File: src/rtl/reg_write_port_arbiter.sv
// reg_write_port_arbiter
//   Shares the single register-file write port between the write-back stage
//   and the multi-cycle (mul/div) unit. Write-back always wins; multi-cycle
//   results wait in a small in-order FIFO and drain on idle write-back cycles,
//   or bypass straight to the port when the FIFO is empty and write-back is idle.
//   A starvation FSM raises stall_o when queued results have lost the port
//   STARVE_LIMIT times in a row.
//
// Ports
//   clk_i, rst_i             clock, asynchronous active-high reset
//   wb_valid_i/_write_en_i   write-back request (both high = request)
//   wb_addr_i, wb_data_i     write-back destination/data
//   mc_valid_i/_addr_i/_data_i  multi-cycle result presented
//   mc_ready_o               multi-cycle result accepted this cycle
//   query_addr_i             decode-stage source register for hazard lookup
//   pending_hit_o            query matches a queued or incoming mc destination
//   stall_o                  registered bubble request to the hazard unit
//   rf_write_en_o/_addr_o/_data_o  register-file write port
module reg_write_port_arbiter #(
    parameter int WORD         = 32,
    parameter int ADDR_WIDTH   = 4,
    parameter int DEPTH        = 2,
    parameter int STARVE_LIMIT = 4
) (
    input  logic                  clk_i,
    input  logic                  rst_i,
    input  logic                  wb_valid_i,
    input  logic                  wb_write_en_i,
    input  logic [ADDR_WIDTH-1:0] wb_addr_i,
    input  logic [WORD-1:0]       wb_data_i,
    input  logic                  mc_valid_i,
    input  logic [ADDR_WIDTH-1:0] mc_addr_i,
    input  logic [WORD-1:0]       mc_data_i,
    output logic                  mc_ready_o,
    input  logic [ADDR_WIDTH-1:0] query_addr_i,
    output logic                  pending_hit_o,
    output logic                  stall_o,
    output logic                  rf_write_en_o,
    output logic [ADDR_WIDTH-1:0] rf_addr_o,
    output logic [WORD-1:0]       rf_data_o
);

    localparam int PW = $clog2(DEPTH);
    localparam int CW = PW + 1;
    localparam int SW = $clog2(STARVE_LIMIT + 1);
    localparam int unsigned DEPTH_U = DEPTH;
    localparam logic [CW-1:0] DEPTH_C = CW'(DEPTH);
    localparam logic [SW-1:0] LIMIT_C = SW'(STARVE_LIMIT);

    localparam logic [1:0] ST_IDLE  = 2'd0;
    localparam logic [1:0] ST_WAIT  = 2'd1;
    localparam logic [1:0] ST_FORCE = 2'd2;

    logic [ADDR_WIDTH-1:0] addr_mem_q [DEPTH];
    logic [WORD-1:0]       data_mem_q [DEPTH];

    logic [PW-1:0] rd_ptr_q, rd_ptr_d;
    logic [PW-1:0] wr_ptr_q, wr_ptr_d;
    logic [CW-1:0] count_q, count_d;
    logic [SW-1:0] starve_q, starve_d;
    logic [1:0]    state_q, state_d;
    logic          stall_q;

    logic wb_req;
    logic fifo_nonempty;
    logic pop;
    logic bypass;
    logic push;
    logic hit;
    logic [PW-1:0] slot_off;

    // Grant selection and FIFO control
    always_comb begin
        wb_req        = wb_valid_i & wb_write_en_i;
        fifo_nonempty = (count_q != '0);
        pop           = !wb_req && fifo_nonempty;
        bypass        = !wb_req && !fifo_nonempty && mc_valid_i;
        // Readiness deliberately ignores a same-cycle pop.
        mc_ready_o    = (count_q < DEPTH_C);
        push          = mc_valid_i && mc_ready_o && !bypass;

        count_d  = count_q + CW'(push) - CW'(pop);
        wr_ptr_d = wr_ptr_q + PW'(push);
        rd_ptr_d = rd_ptr_q + PW'(pop);
    end

    // Write-port mux
    always_comb begin
        rf_write_en_o = !rst_i && (wb_req || fifo_nonempty || mc_valid_i);
        if (wb_req) begin
            rf_addr_o = wb_addr_i;
            rf_data_o = wb_data_i;
        end else if (fifo_nonempty) begin
            rf_addr_o = addr_mem_q[rd_ptr_q];
            rf_data_o = data_mem_q[rd_ptr_q];
        end else begin
            rf_addr_o = mc_addr_i;
            rf_data_o = mc_data_i;
        end
    end

    // Hazard lookup: a slot is live when its distance from the read pointer
    // is below the occupancy count.
    always_comb begin
        hit      = mc_valid_i && (mc_addr_i == query_addr_i);
        slot_off = '0;
        for (int unsigned i = 0; i < DEPTH_U; i++) begin
            slot_off = PW'(i) - rd_ptr_q;
            if (({1'b0, slot_off} < count_q) && (addr_mem_q[i] == query_addr_i)) begin
                hit = 1'b1;
            end
        end
        pending_hit_o = hit;
    end

    // Starvation FSM
    always_comb begin
        state_d  = state_q;
        starve_d = starve_q;
        case (state_q)
            ST_IDLE: begin
                starve_d = '0;
                if (count_d != '0) begin
                    state_d = ST_WAIT;
                end
            end
            ST_WAIT: begin
                if (pop) begin
                    starve_d = '0;
                end else if (wb_req && fifo_nonempty && (starve_q != LIMIT_C)) begin
                    starve_d = starve_q + 1'b1;
                end
                if (count_d == '0) begin
                    state_d  = ST_IDLE;
                    starve_d = '0;
                end else if (starve_d >= LIMIT_C) begin
                    state_d = ST_FORCE;
                end
            end
            ST_FORCE: begin
                if (pop) begin
                    starve_d = '0;
                    state_d  = (count_d == '0) ? ST_IDLE : ST_WAIT;
                end
            end
            default: begin
                state_d  = ST_IDLE;
                starve_d = '0;
            end
        endcase
    end

    always_ff @(posedge clk_i or posedge rst_i) begin
        if (rst_i) begin
            rd_ptr_q <= '0;
            wr_ptr_q <= '0;
            count_q  <= '0;
            starve_q <= '0;
            state_q  <= ST_IDLE;
            stall_q  <= 1'b0;
        end else begin
            rd_ptr_q <= rd_ptr_d;
            wr_ptr_q <= wr_ptr_d;
            count_q  <= count_d;
            starve_q <= starve_d;
            state_q  <= state_d;
            stall_q  <= (state_d == ST_FORCE);
        end
    end

    // Storage needs no reset: occupancy masks stale slots.
    always_ff @(posedge clk_i) begin
        if (push) begin
            addr_mem_q[wr_ptr_q] <= mc_addr_i;
            data_mem_q[wr_ptr_q] <= mc_data_i;
        end
    end

    assign stall_o = stall_q;

endmodule
File: config.mk
export PLATFORM = asap7
export DESIGN_NAME = reg_write_port_arbiter
export DESIGN_NICKNAME = d
export VERILOG_FILES = /design/src/rtl/reg_write_port_arbiter.sv
export SDC_FILE = /design/constraint.sdc
export NUM_CORES = 1
export LEC_CHECK = 0
export ABC_AREA = 1
export ABC_CLOCK_PERIOD_IN_PS = 210
export BUFFER_PORTS_ARGS = -buffer_cell BUFx2_ASAP7_75t_R
export CAP_MARGIN = 15
export CELL_PAD_IN_SITES_DETAIL_PLACEMENT = 1
export CELL_PAD_IN_SITES_GLOBAL_PLACEMENT = 1
export CORE_MARGIN = 1
export CORE_UTILIZATION = 40
export CORNER = BC
export CTS_BUF_LIST = BUFx16f_ASAP7_75t_R
export DETAILED_ROUTE_END_ITERATION = 6
export MAX_ROUTING_LAYER = M5
export PLACE_DENSITY = 0.84
export SYNTH_ARGS = -nofsm -noshare
export SYNTH_HDL_FRONTEND = slang
export SYNTH_SLANG_ARGS = --single-unit
File: constraint.sdc
# times in ps, capacitances in fF
create_clock -name clk_i -period 210 [get_ports clk_i]
set_input_delay 0 -clock clk_i [delete_from_list [all_inputs] [get_ports clk_i]]
set_output_delay 0 -clock clk_i [all_outputs]
set_load 0.5 [all_outputs]
==> results.sh, run 1 <==
export IMPL_numPortBuffers=120
export IMPL_leakagePower_nw=50.2
export IMPL_die_y_um=14.8
export IMPL_synth_area_leaders="DFFHQNx1 (32%), NOR2x1 (11%), AO21x1 (9.1%)"
export IMPL_worst_slew_pin_slew_ps=74.9
export IMPL_yosys_warnings=1
export IMPL_cts_tree="built"
export IMPL_startpoint_type="flip-flop"
export IMPL_core_rowCount=47
export IMPL_cts_made_buffers=9
export IMPL_ir_drop_v=0.0107
export IMPL_vias=5299
export IMPL_io_pins=121
export IMPL_grt_pass1_vias=5616
export IMPL_grt_pass1_wl_um=2640
export IMPL_drt_iter0_drc=96
export IMPL_seq_power_share=0.339
export IMPL_rsz0062_at_grt="no"
export IMPL_finalInstanceArea_um2=85.1
export IMPL_switching_share=0.343
export IMPL_outcome="finished, final reports clean"
export IMPL_nNetsFinal=770
export IMPL_drt_pass1_iter_count=4
export IMPL_pre_cts_ws_ps=19.2
export IMPL_rrSetupSlack_ps=6
export IMPL_die_area_um2=219
export IMPL_synth_simple_area_share=0.204
export IMPL_synth_comb_area_leader="compound AO/OA/AOI/OAI gates"
export IMPL_ys_flop_type="DFFHQNx1"
export IMPL_max_stage_delay_ps=51
export IMPL_r2r_end="data_mem_q[1][18]"
export IMPL_routedWlPerCell_um=2.10
export IMPL_crit_slowest_cell="DFFASRHQNx1"
export IMPL_synth_seq_area_share=0.373
export IMPL_cp_required_ps=210
export IMPL_internal_power_mw=2.58
export IMPL_syn_cell_area_um2=65.5
export IMPL_clk_pin_slew_ps=10
export IMPL_relSlewSlack=0.766
export IMPL_cap_violations=0
export IMPL_p_total_mw=3.93
export IMPL_final_util=0.526
export IMPL_place_area_um2=75.0
export IMPL_p_clk_frac=0.180
export IMPL_cp_max_fo=36
export IMPL_synthAdderAreaFrac=0
export IMPL_ant_nets=0
export IMPL_crit_arrival_ps=204
export IMPL_drive_above_1_share=0.500
export IMPL_syn_to_final_growth_pct=30.0
export IMPL_remaining_drc_errors=0
export IMPL_synth_cell_types=32
export IMPL_setup_viol=0
export IMPL_grt_use_total=0.124
export IMPL_p_per_area_mw_per_mm2=46200
export IMPL_crit_chain="NAND2x2 > NOR2x2 > BUFx12f > AO32x1 > AO21x1 > BUFx2"
export IMPL_p_switching_mw=1.35
export IMPL_crit_type="reg2out"
export IMPL_numClockSinks=81
export IMPL_syn_inst=490
export IMPL_slew_violations=0
export IMPL_core_um2=162
export IMPL_root_buffer="BUFx16f"
export IMPL_grt_overflow=0
export IMPL_hold_class="in2reg"
export IMPL_wirelength_um=1660
export IMPL_min_to="data_mem_q[1][31]"
export IMPL_die_x_um=14.8
export IMPL_viasPerCell=6.72
export IMPL_dp_hpwl_um=1120
export IMPL_clock_latency_ps=38
export IMPL_fin_crit_sh=0.974
export IMPL_fin_worst_skew_ps=3.68
export IMPL_antennaDiodeCount=0
export IMPL_fin_ws_ps=5.56
export IMPL_synthXorXnorAreaFrac=0.0368
export IMPL_r2r_start="count_q[1]"
export IMPL_cts_htree_levels=3
export IMPL_clk_path_buf_depth=2
export IMPL_max_freq_mhz=4890
export IMPL_syn_avg_cell_area_um2=0.134
export IMPL_synth_compound_area_frac=0.313
export IMPL_endpoint_kind="output port"
export IMPL_synth_top_area_frac=0.321
export IMPL_ys_ff_latch=81
export IMPL_pwr_share_comb=0.480
export IMPL_synth_area_leader_cell="DFFHQNx1"
export IMPL_hold_start="mc_data_i[31]"
export IMPL_async_flop_share=0.111
export IMPL_hold_viol=0
export IMPL_reg2regPathDepth=7
export IMPL_gp_congestion=0.578
export IMPL_worstHoldPathCells=4
export IMPL_grt_max_degree=39
export IMPL_final_min_clock_period_ps=204
export IMPL_start_util=0.405
==> sequential cells by signal (all words and copies together), names as in the netlist <==
name and cells:
addr_mem_q 8, count_q 2, data_mem_q 64, rd_ptr_q 1
stall_o 1, starve_q 3, state_q 1, wr_ptr_q 1
==> critical path, delay by kind of cell, from the launching register on <==
family          cells  cell delay (ps)
flops               1               51
buf+inv             2               35
compound gates      2               43
simple gates        2               33
==> power by group through the flow <==
stage	Sequential (mW)	Combinational, mW	Clock (mW)
after CTS	1.34	1.88	0.715
after global routing	1.35	1.98	0.732
after detailed placement	1.35	1.81	0
after floorplan	1.32	1.54	0
final	1.33	1.89	0.708
after global placement	1.34	1.78	0
==> routing by layer <==
layer / vias to the layer above / share of wire / routed length (µm) / GRT usage
M7: - / 0 / 0 / -
M6: 0 / 0 / 0 / -
M5: 0 / 0.039 / 65 / 0.0290
M4: 69 / 0.082 / 136 / 0.0295
M3: 286 / 0.50 / 834 / 0.204
M2: 2850 / 0.37 / 619 / 0.198
M1: 2094 / - / - / -
==> layout make-up <==
cell class	instances	area [µm²]
fillers	1166	76.6
inverters	14	0.671
clock inverters	6	0.656
tie cells	9	0.394
well taps	94	2.74
repair buffers	217	16.8
flip-flops and latches	81	24.4
multi-input cells	357	36.2
clock buffers	10	3.21
==> how the worst max path moves through the flow <==
stage	startpoint	endpoint	slack, ps
2_1_floorplan	count_q[1]	addr_mem_q[0][0]	12
3_3_place_gp	count_q[1]	stall_o	23
3_5_place_dp	count_q[1]	starve_q[2]	19
4_1_cts	count_q[0]	pending_hit_o	-0.7
5_1_grt	count_q[0]	rf_data_o[15]	0.01
6_report	count_q[0]	rf_data_o[28]	6
==> metrics by stage <==
stage	hold WS (ps)	TNS [ps]	cells
after global routing	0.667	0	788
final	2.32	0	788
after CTS	1.18	-1.22	787
after global placement	13.5	0	693
after floorplan	-2.31	0	498
after detailed placement	13.1	0	693
==> cells in the mapped netlist, types with 3 or more instances <==
cell and count:
NAND2x2 4, BUFx2 22, XNOR2x2 5, DFFHQNx1 72, AO32x1 34, OA21x2 5, AO21x2 44, AO21x1 68
NOR2x1 81, INVx1 12, NAND2x1 7, BUFx12f 5, OR4x1 3, AOI21x1 38, BUFx3 4, BUFx6f 5
AND2x2 40, DFFASRHQNx1 9, OAI21x1 6, XOR2x2 10
==> timing repair <==
action,4_1_cts,5_1_grt
pin swaps,2,4
setup buffers,2,1
hold endpoints to repair,82,0
setup endpoints to repair,37,34
hold buffers,76,0
gates resized for setup,7,4
==> placed cells by master, fill, tap and decap left out, types with 12 or more instances in the layout <==
master,count
AO21x2,44
AO32x1,34
AO21x1,68
NOR2x1,81
BUFx3,14
INVx1,12
DFFHQNx1,72
BUFx2,194
AND2x2,40
AOI21x1,38
==> cell families after synthesis <==
kind of cell,count (synthesis)
AO/OA/AOI/OAI,198
XOR/XNOR,15
buffers and inverters,51
flip-flops,81
other,1
AND/OR/NAND/NOR,144
Note: power is estimated with default switching activity, not from simulation.
==> inputs of run 2 (changes only) <==
Settings changed: BUFFER_PORTS_ARGS -buffer_cell BUFx2_ASAP7_75t_R to -buffer_cell BUFx4_ASAP7_75t_R.
==> run 2 against run 1 <==
Compared with the run above:
- clock skew is 0.98 ps lower
- utilization grew 2.9 points
- register-to-register slack got worse by 3 ps
- critical endpoint is now rf_data_o[16]
- total power increased by 5.2%
- critical path depth stayed put
- first-iteration DRC count rose by 17%
==> results.sh, run 2 (synthesized netlist as in run 1, its figures left out) <==
export IMPL_grt_pass1_wl_um=2570
export IMPL_fin_tns_setup_ps=0
export IMPL_routedWlPerCell_um=2.08
export IMPL_hold_class="in2async"
export IMPL_max_stage_delay_ps=51
export IMPL_rrSetupSlack_ps=2
export IMPL_grt_max_degree=47
export IMPL_wl_m3_um=818
export IMPL_cp_depth=6
export IMPL_fin_crit_sh=1.00
export IMPL_start_util=0.405
export IMPL_crit_type="reg2out"
export IMPL_cap_violations=0
export IMPL_finalNonFillerCells=791
export IMPL_final_min_clock_period_ps=210
export IMPL_fin_worst_skew_ps=2.69
export IMPL_internal_power_mw=2.76
export IMPL_finalInstanceArea_um2=89.7
export IMPL_largest_register="data_mem_q"
export IMPL_die_y_um=14.8
export IMPL_p_switching_mw=1.38
export IMPL_drive_above_1_share=0.504
export IMPL_core_rowCount=47
export IMPL_crit_chain="NAND2x2 > NOR2x2 > BUFx12f > AO32x1 > AO21x1 > BUFx4f"
export IMPL_numPortBuffers=120
export IMPL_grt_use_total=0.119
export IMPL_viasPerCell=6.62
export IMPL_slew_violations=0
export IMPL_max_freq_mhz=4760
export IMPL_cp_max_fo=18
export IMPL_dp_hpwl_um=1140
export IMPL_antennaDiodeCount=0
export IMPL_layout_commonest_cell="BUFx4"
export IMPL_hold_viol=0
export IMPL_setup_viol=0
export IMPL_cp_buffers_inverters=2
export IMPL_endpoint_kind="output port"
export IMPL_worst_slew_pin_slew_ps=70.0
export IMPL_rsz0062_at_grt="yes"
export IMPL_reg2regPathDepth=9
export IMPL_p_total_mw=4.14
export IMPL_dr_wl_m4_um=130
export IMPL_final_util=0.555
export IMPL_cts_tree="built"
export IMPL_clk_pin_slew_ps=10
export IMPL_fin_ws_ps=0.0632
export IMPL_ir_drop_v=0.0103
export IMPL_r2r_start="count_q[1]"
export IMPL_p_per_area_mw_per_mm2=46100
export IMPL_seq_power_share=0.323
export IMPL_switching_share=0.333
export IMPL_cp_required_ps=210
export IMPL_pre_cts_ws_ps=10.1
export IMPL_whs_ps=4.47
export IMPL_outcome="finished, final reports clean"
export IMPL_remaining_drc_errors=0
export IMPL_relSlewSlack=0.781
export IMPL_startpoint_type="flip-flop"
export IMPL_drt_iter0_drc=112
export IMPL_critPathTopFamily="flip-flops"
export IMPL_vias=5234
export IMPL_place_area_um2=78.6
export IMPL_crit_arrival_ps=210
export IMPL_layout_common_cells="BUFx4 (88), NOR2x1 (81), BUFx2 (75)"
export IMPL_grt_pass1_vias=5434
export IMPL_place_inst=692
export IMPL_cts_htree_levels=3
export IMPL_leakagePower_nw=55.4
export IMPL_worstSetupStartpoint="count_q[1]"
export IMPL_syn_to_final_growth_pct=37.1
export IMPL_r2r_end="data_mem_q[1][30]"
export IMPL_largest_register_ffs=64
export IMPL_die_x_um=14.8
export IMPL_crit_slowest_cell="DFFASRHQNx1"
export IMPL_clock_latency_ps=37
export IMPL_numClockSinks=81
export IMPL_pwr_share_comb=0.497
export IMPL_reg_largest_list="data_mem_q x64, addr_mem_q x8, starve_q x3"
export IMPL_cts_made_buffers=9
export IMPL_root_buffer="BUFx16f"
export IMPL_m2_length_um=633
export IMPL_ant_nets=0
export IMPL_nNetsFinal=773
export IMPL_p_clk_frac=0.180
export IMPL_io_pins=121
export IMPL_drt_pass1_iter_count=4
export IMPL_endpoint="rf_data_o[16]"
export IMPL_core_um2=162
export IMPL_die_area_um2=219
export IMPL_gp_congestion=0.549
export IMPL_clk_path_buf_depth=2
export IMPL_wirelength_um=1640
export IMPL_grt_overflow=0
-- run 2: layout make-up --
cell class / count / area, µm²
fillers: 1111 / 72.0
clock buffers: 11 / 3.53
clock inverters: 5 / 0.306
tie cells: 9 / 0.394
flip-flops and latches: 81 / 24.4
multi-input cells: 358 / 36.3
inverters: 14 / 0.714
repair buffers: 219 / 21.3
well taps: 94 / 2.74
-- run 2: routing by layer --
layer  vias to the layer above  share of wire  GRT usage
M1                        2102              -          -
M6                           0              0          -
M4                          65          0.079     0.0319
M2                        2814           0.39      0.195
M7                           -              0          -
M5                           0          0.035     0.0227
M3                         253           0.50      0.194
-- run 2: how the worst min path moves through the flow --
stage	start	end	slack, ps	cells past startpoint
after floorplan	rst_i	count_q[0]	-2	1
after CTS	rst_i	state_q[0]	3	4
after global routing	rst_i	state_q[0]	5	4
after detailed placement	rst_i	state_q[0]	19	2
final	rst_i	state_q[0]	4	4
after global placement	rst_i	count_q[1]	19	2
-- run 2: timing repair --
| item | CTS | global route |
|---|---|---|
| gates resized for setup | 4 | 44 |
| hold endpoints to repair | 82 | 0 |
| setup buffers | 4 | 2 |
| pin swaps | 3 | 11 |
| hold buffers | 75 | 0 |
| gates cloned | 0 | 2 |
| endpoints found under the setup margin | 36 | 77 |
-- run 2: worst reg2reg max path: cells and delay by family (launching register included) --
kind	cells	stage delay (ps)
AND/OR/NAND/NOR	5	82
buffers and inverters	3	51
flip-flops	1	51
AO/OA/AOI/OAI	1	19
-- run 2: power by group through the flow --
stage / clock network [mW] / logic (mW) / registers (mW)
after CTS: 0.747 / 2.00 / 1.34
after global placement: 0 / 1.89 / 1.34
after global routing: 0.767 / 2.14 / 1.35
after detailed placement: 0 / 1.92 / 1.35
final: 0.743 / 2.06 / 1.34
after floorplan: 0 / 1.54 / 1.32
==> inputs of run 3 (changes only) <==
Settings changed: CORE_UTILIZATION 40 to 43, HOLD_SLACK_MARGIN from default to 10.0, PLACE_DENSITY 0.84 to 0.89.
==> run 3 against run 2 <==
Compared with the run above:
- the run now ends with setup timing unresolved
- critical path depth down 1
- first-iteration DRC count up 31%
- utilization up 8.1 points
- count of clock-buffer cells in the layout down 2
- hold slack better by 6.5 ps
- critical path type unchanged
- critical endpoint is now rf_addr_o[3]
- largest power group unchanged
==> results.sh, run 3 (synthesized netlist as in run 1, its figures left out) <==
export IMPL_p_total_mw=4.30
export IMPL_max_stage_delay_ps=43
export IMPL_io_pins=121
export IMPL_grt_use_total=0.143
export IMPL_cts_htree_levels=3
export IMPL_viasPerCell=6.72
export IMPL_p_per_area_mw_per_mm2=45400
export IMPL_fin_crit_sh=1.00
export IMPL_ant_nets=0
export IMPL_gp_congestion=0.554
export IMPL_worstHoldPathCells=4
export IMPL_fin_tns_setup_ps=-0.680
export IMPL_relSlewSlack=0.720
export IMPL_crit_slowest_cell="DFFASRHQNx1"
export IMPL_crit_type="reg2out"
export IMPL_cap_violations=0
export IMPL_cts_made_buffers=9
export IMPL_die_y_um=14.3
export IMPL_outcome="complete, but fails checks"
export IMPL_drt_pass1_iter_count=5
export IMPL_clk_pin_slew_ps=10
export IMPL_cts_tree="built"
export IMPL_hold_class="in2reg"
export IMPL_cp_max_fo=37
export IMPL_drive_above_1_share=0.555
export IMPL_syn_to_final_growth_pct=44.6
export IMPL_critPathTopFamily="buffers and inverters"
export IMPL_crit_arrival_ps=211
export IMPL_ir_drop_v=0.0123
export IMPL_r2r_start="count_q[0]"
export IMPL_die_area_um2=206
export IMPL_cp_buffers_inverters=2
export IMPL_hold_viol=0
export IMPL_setup_viol=1
export IMPL_grt_max_degree=38
export IMPL_r2r_end="data_mem_q[1][20]"
export IMPL_crit_chain="BUFx3 > NOR2x1 > OA21x2 > AO221x1 > BUFx4"
export IMPL_cp_required_ps=210
export IMPL_root_buffer="BUFx16f"
export IMPL_fin_ws_ps=-0.680
export IMPL_die_x_um=14.3
export IMPL_vias=5782
export IMPL_drt_iter0_drc=147
export IMPL_antennaDiodeCount=0
export IMPL_routedWlPerCell_um=2.22
export IMPL_grt_overflow=0
export IMPL_largest_register_ffs=64
export IMPL_min_to="data_mem_q[0][10]"
export IMPL_rrSetupSlack_ps=0.4
export IMPL_fin_worst_skew_ps=2.99
export IMPL_hold_start="mc_data_i[10]"
export IMPL_numPortBuffers=120
export IMPL_start_util=0.439
export IMPL_dp_hpwl_um=1120
export IMPL_whs_ps=11.0
export IMPL_layout_commonest_cell="BUFx2"
export IMPL_layout_common_cells="BUFx2 (142), BUFx4 (120), NOR2x1 (78)"
export IMPL_worst_slew_pin_slew_ps=89.7
export IMPL_wirelength_um=1910
export IMPL_violations="setup timing"
export IMPL_largest_register="data_mem_q"
export IMPL_remaining_drc_errors=0
export IMPL_nNetsFinal=846
export IMPL_grt_pass1_vias=5865
export IMPL_endpoint_kind="output port"
export IMPL_core_um2=149
export IMPL_reg2regPathDepth=10
export IMPL_clk_path_buf_depth=2
export IMPL_reg_largest_list="data_mem_q x64, addr_mem_q x8, starve_q x3"
export IMPL_numClockSinks=81
export IMPL_max_freq_mhz=4750
export IMPL_rsz0062_at_grt="yes"
export IMPL_startpoint_type="flip-flop"
export IMPL_final_min_clock_period_ps=211
export IMPL_pre_cts_ws_ps=5.34
export IMPL_slew_violations=0
export IMPL_leakagePower_nw=58.2
export IMPL_final_util=0.635
export IMPL_grt_pass1_wl_um=2950
export IMPL_clock_latency_ps=38
export IMPL_core_rowCount=45
## run 3: how the worst max path moves through the flow
| stage | to | cells after the start | slack (ps) | from |
|---|---|---|---|---|
| floorplan | addr_mem_q[0][0] | 7 | 12 | count_q[1] |
| global route | rf_addr_o[3] | 5 | -5 | rd_ptr_q |
| detailed placement | data_mem_q[0][10] | 7 | 5 | count_q[1] |
| finish | rf_addr_o[3] | 5 | -0.7 | rd_ptr_q |
| CTS | pending_hit_o | 7 | 0.7 | count_q[1] |
| global placement | data_mem_q[0][7] | 7 | 12 | count_q[1] |
## run 3: power breakdown
group / switching (mW) / internal, mW / total, mW
Clock: 0.287 / 0.412 / 0.699
Sequential: 0.255 / 1.09 / 1.34
Combinational: 0.920 / 1.33 / 2.25
## run 3: cell type report
class	count	area, µm²
Fill cell	1135	54.3
Clock inverter	7	0.860
Inverter	14	0.700
Timing Repair Buffer	293	26.4
Tie cell	9	0.394
Sequential cell	81	24.4
Tap cell	90	2.62
Multi-Input combinational cell	357	36.4
Clock buffer	9	2.89
## run 3: what timing repair did
action | CTS | global route
hold endpoints to repair | 82 | 0
gates cloned | 0 | 1
pin swaps | 2 | 9
setup endpoints to repair | 37 | 65
resized for setup | 3 | 21
setup buffers | 5 | 7
hold buffers | 142 | 0
## run 3: per-stage QoR
step,instances,area [µm²]
floorplan,498,65.8
global placement,689,78.4
detailed placement,689,78.4
CTS,852,93.0
global route,860,94.6
finish,860,94.6
## run 3: per-layer routing
metal  GRT usage  vias up  wire (µm)
M4        0.0255       69        150
M3         0.241      333        987
M6             -        0          0
M1             -     2246          -
M2         0.229     3134        696
M7             -        -          0
M5        0.0351        0         73
## run 3: worst reg2reg max path, stage by stage, from the launching register on
cell	delay, ps
DFFASRHQNx1	49
NAND2x2	19
NOR2x2	16
BUFx6f	17
INVx4	6
NAND2x2	9
NOR2x2	18
BUFx12f	23
NOR2x1	18
AO21x1	17
BUFx2	14
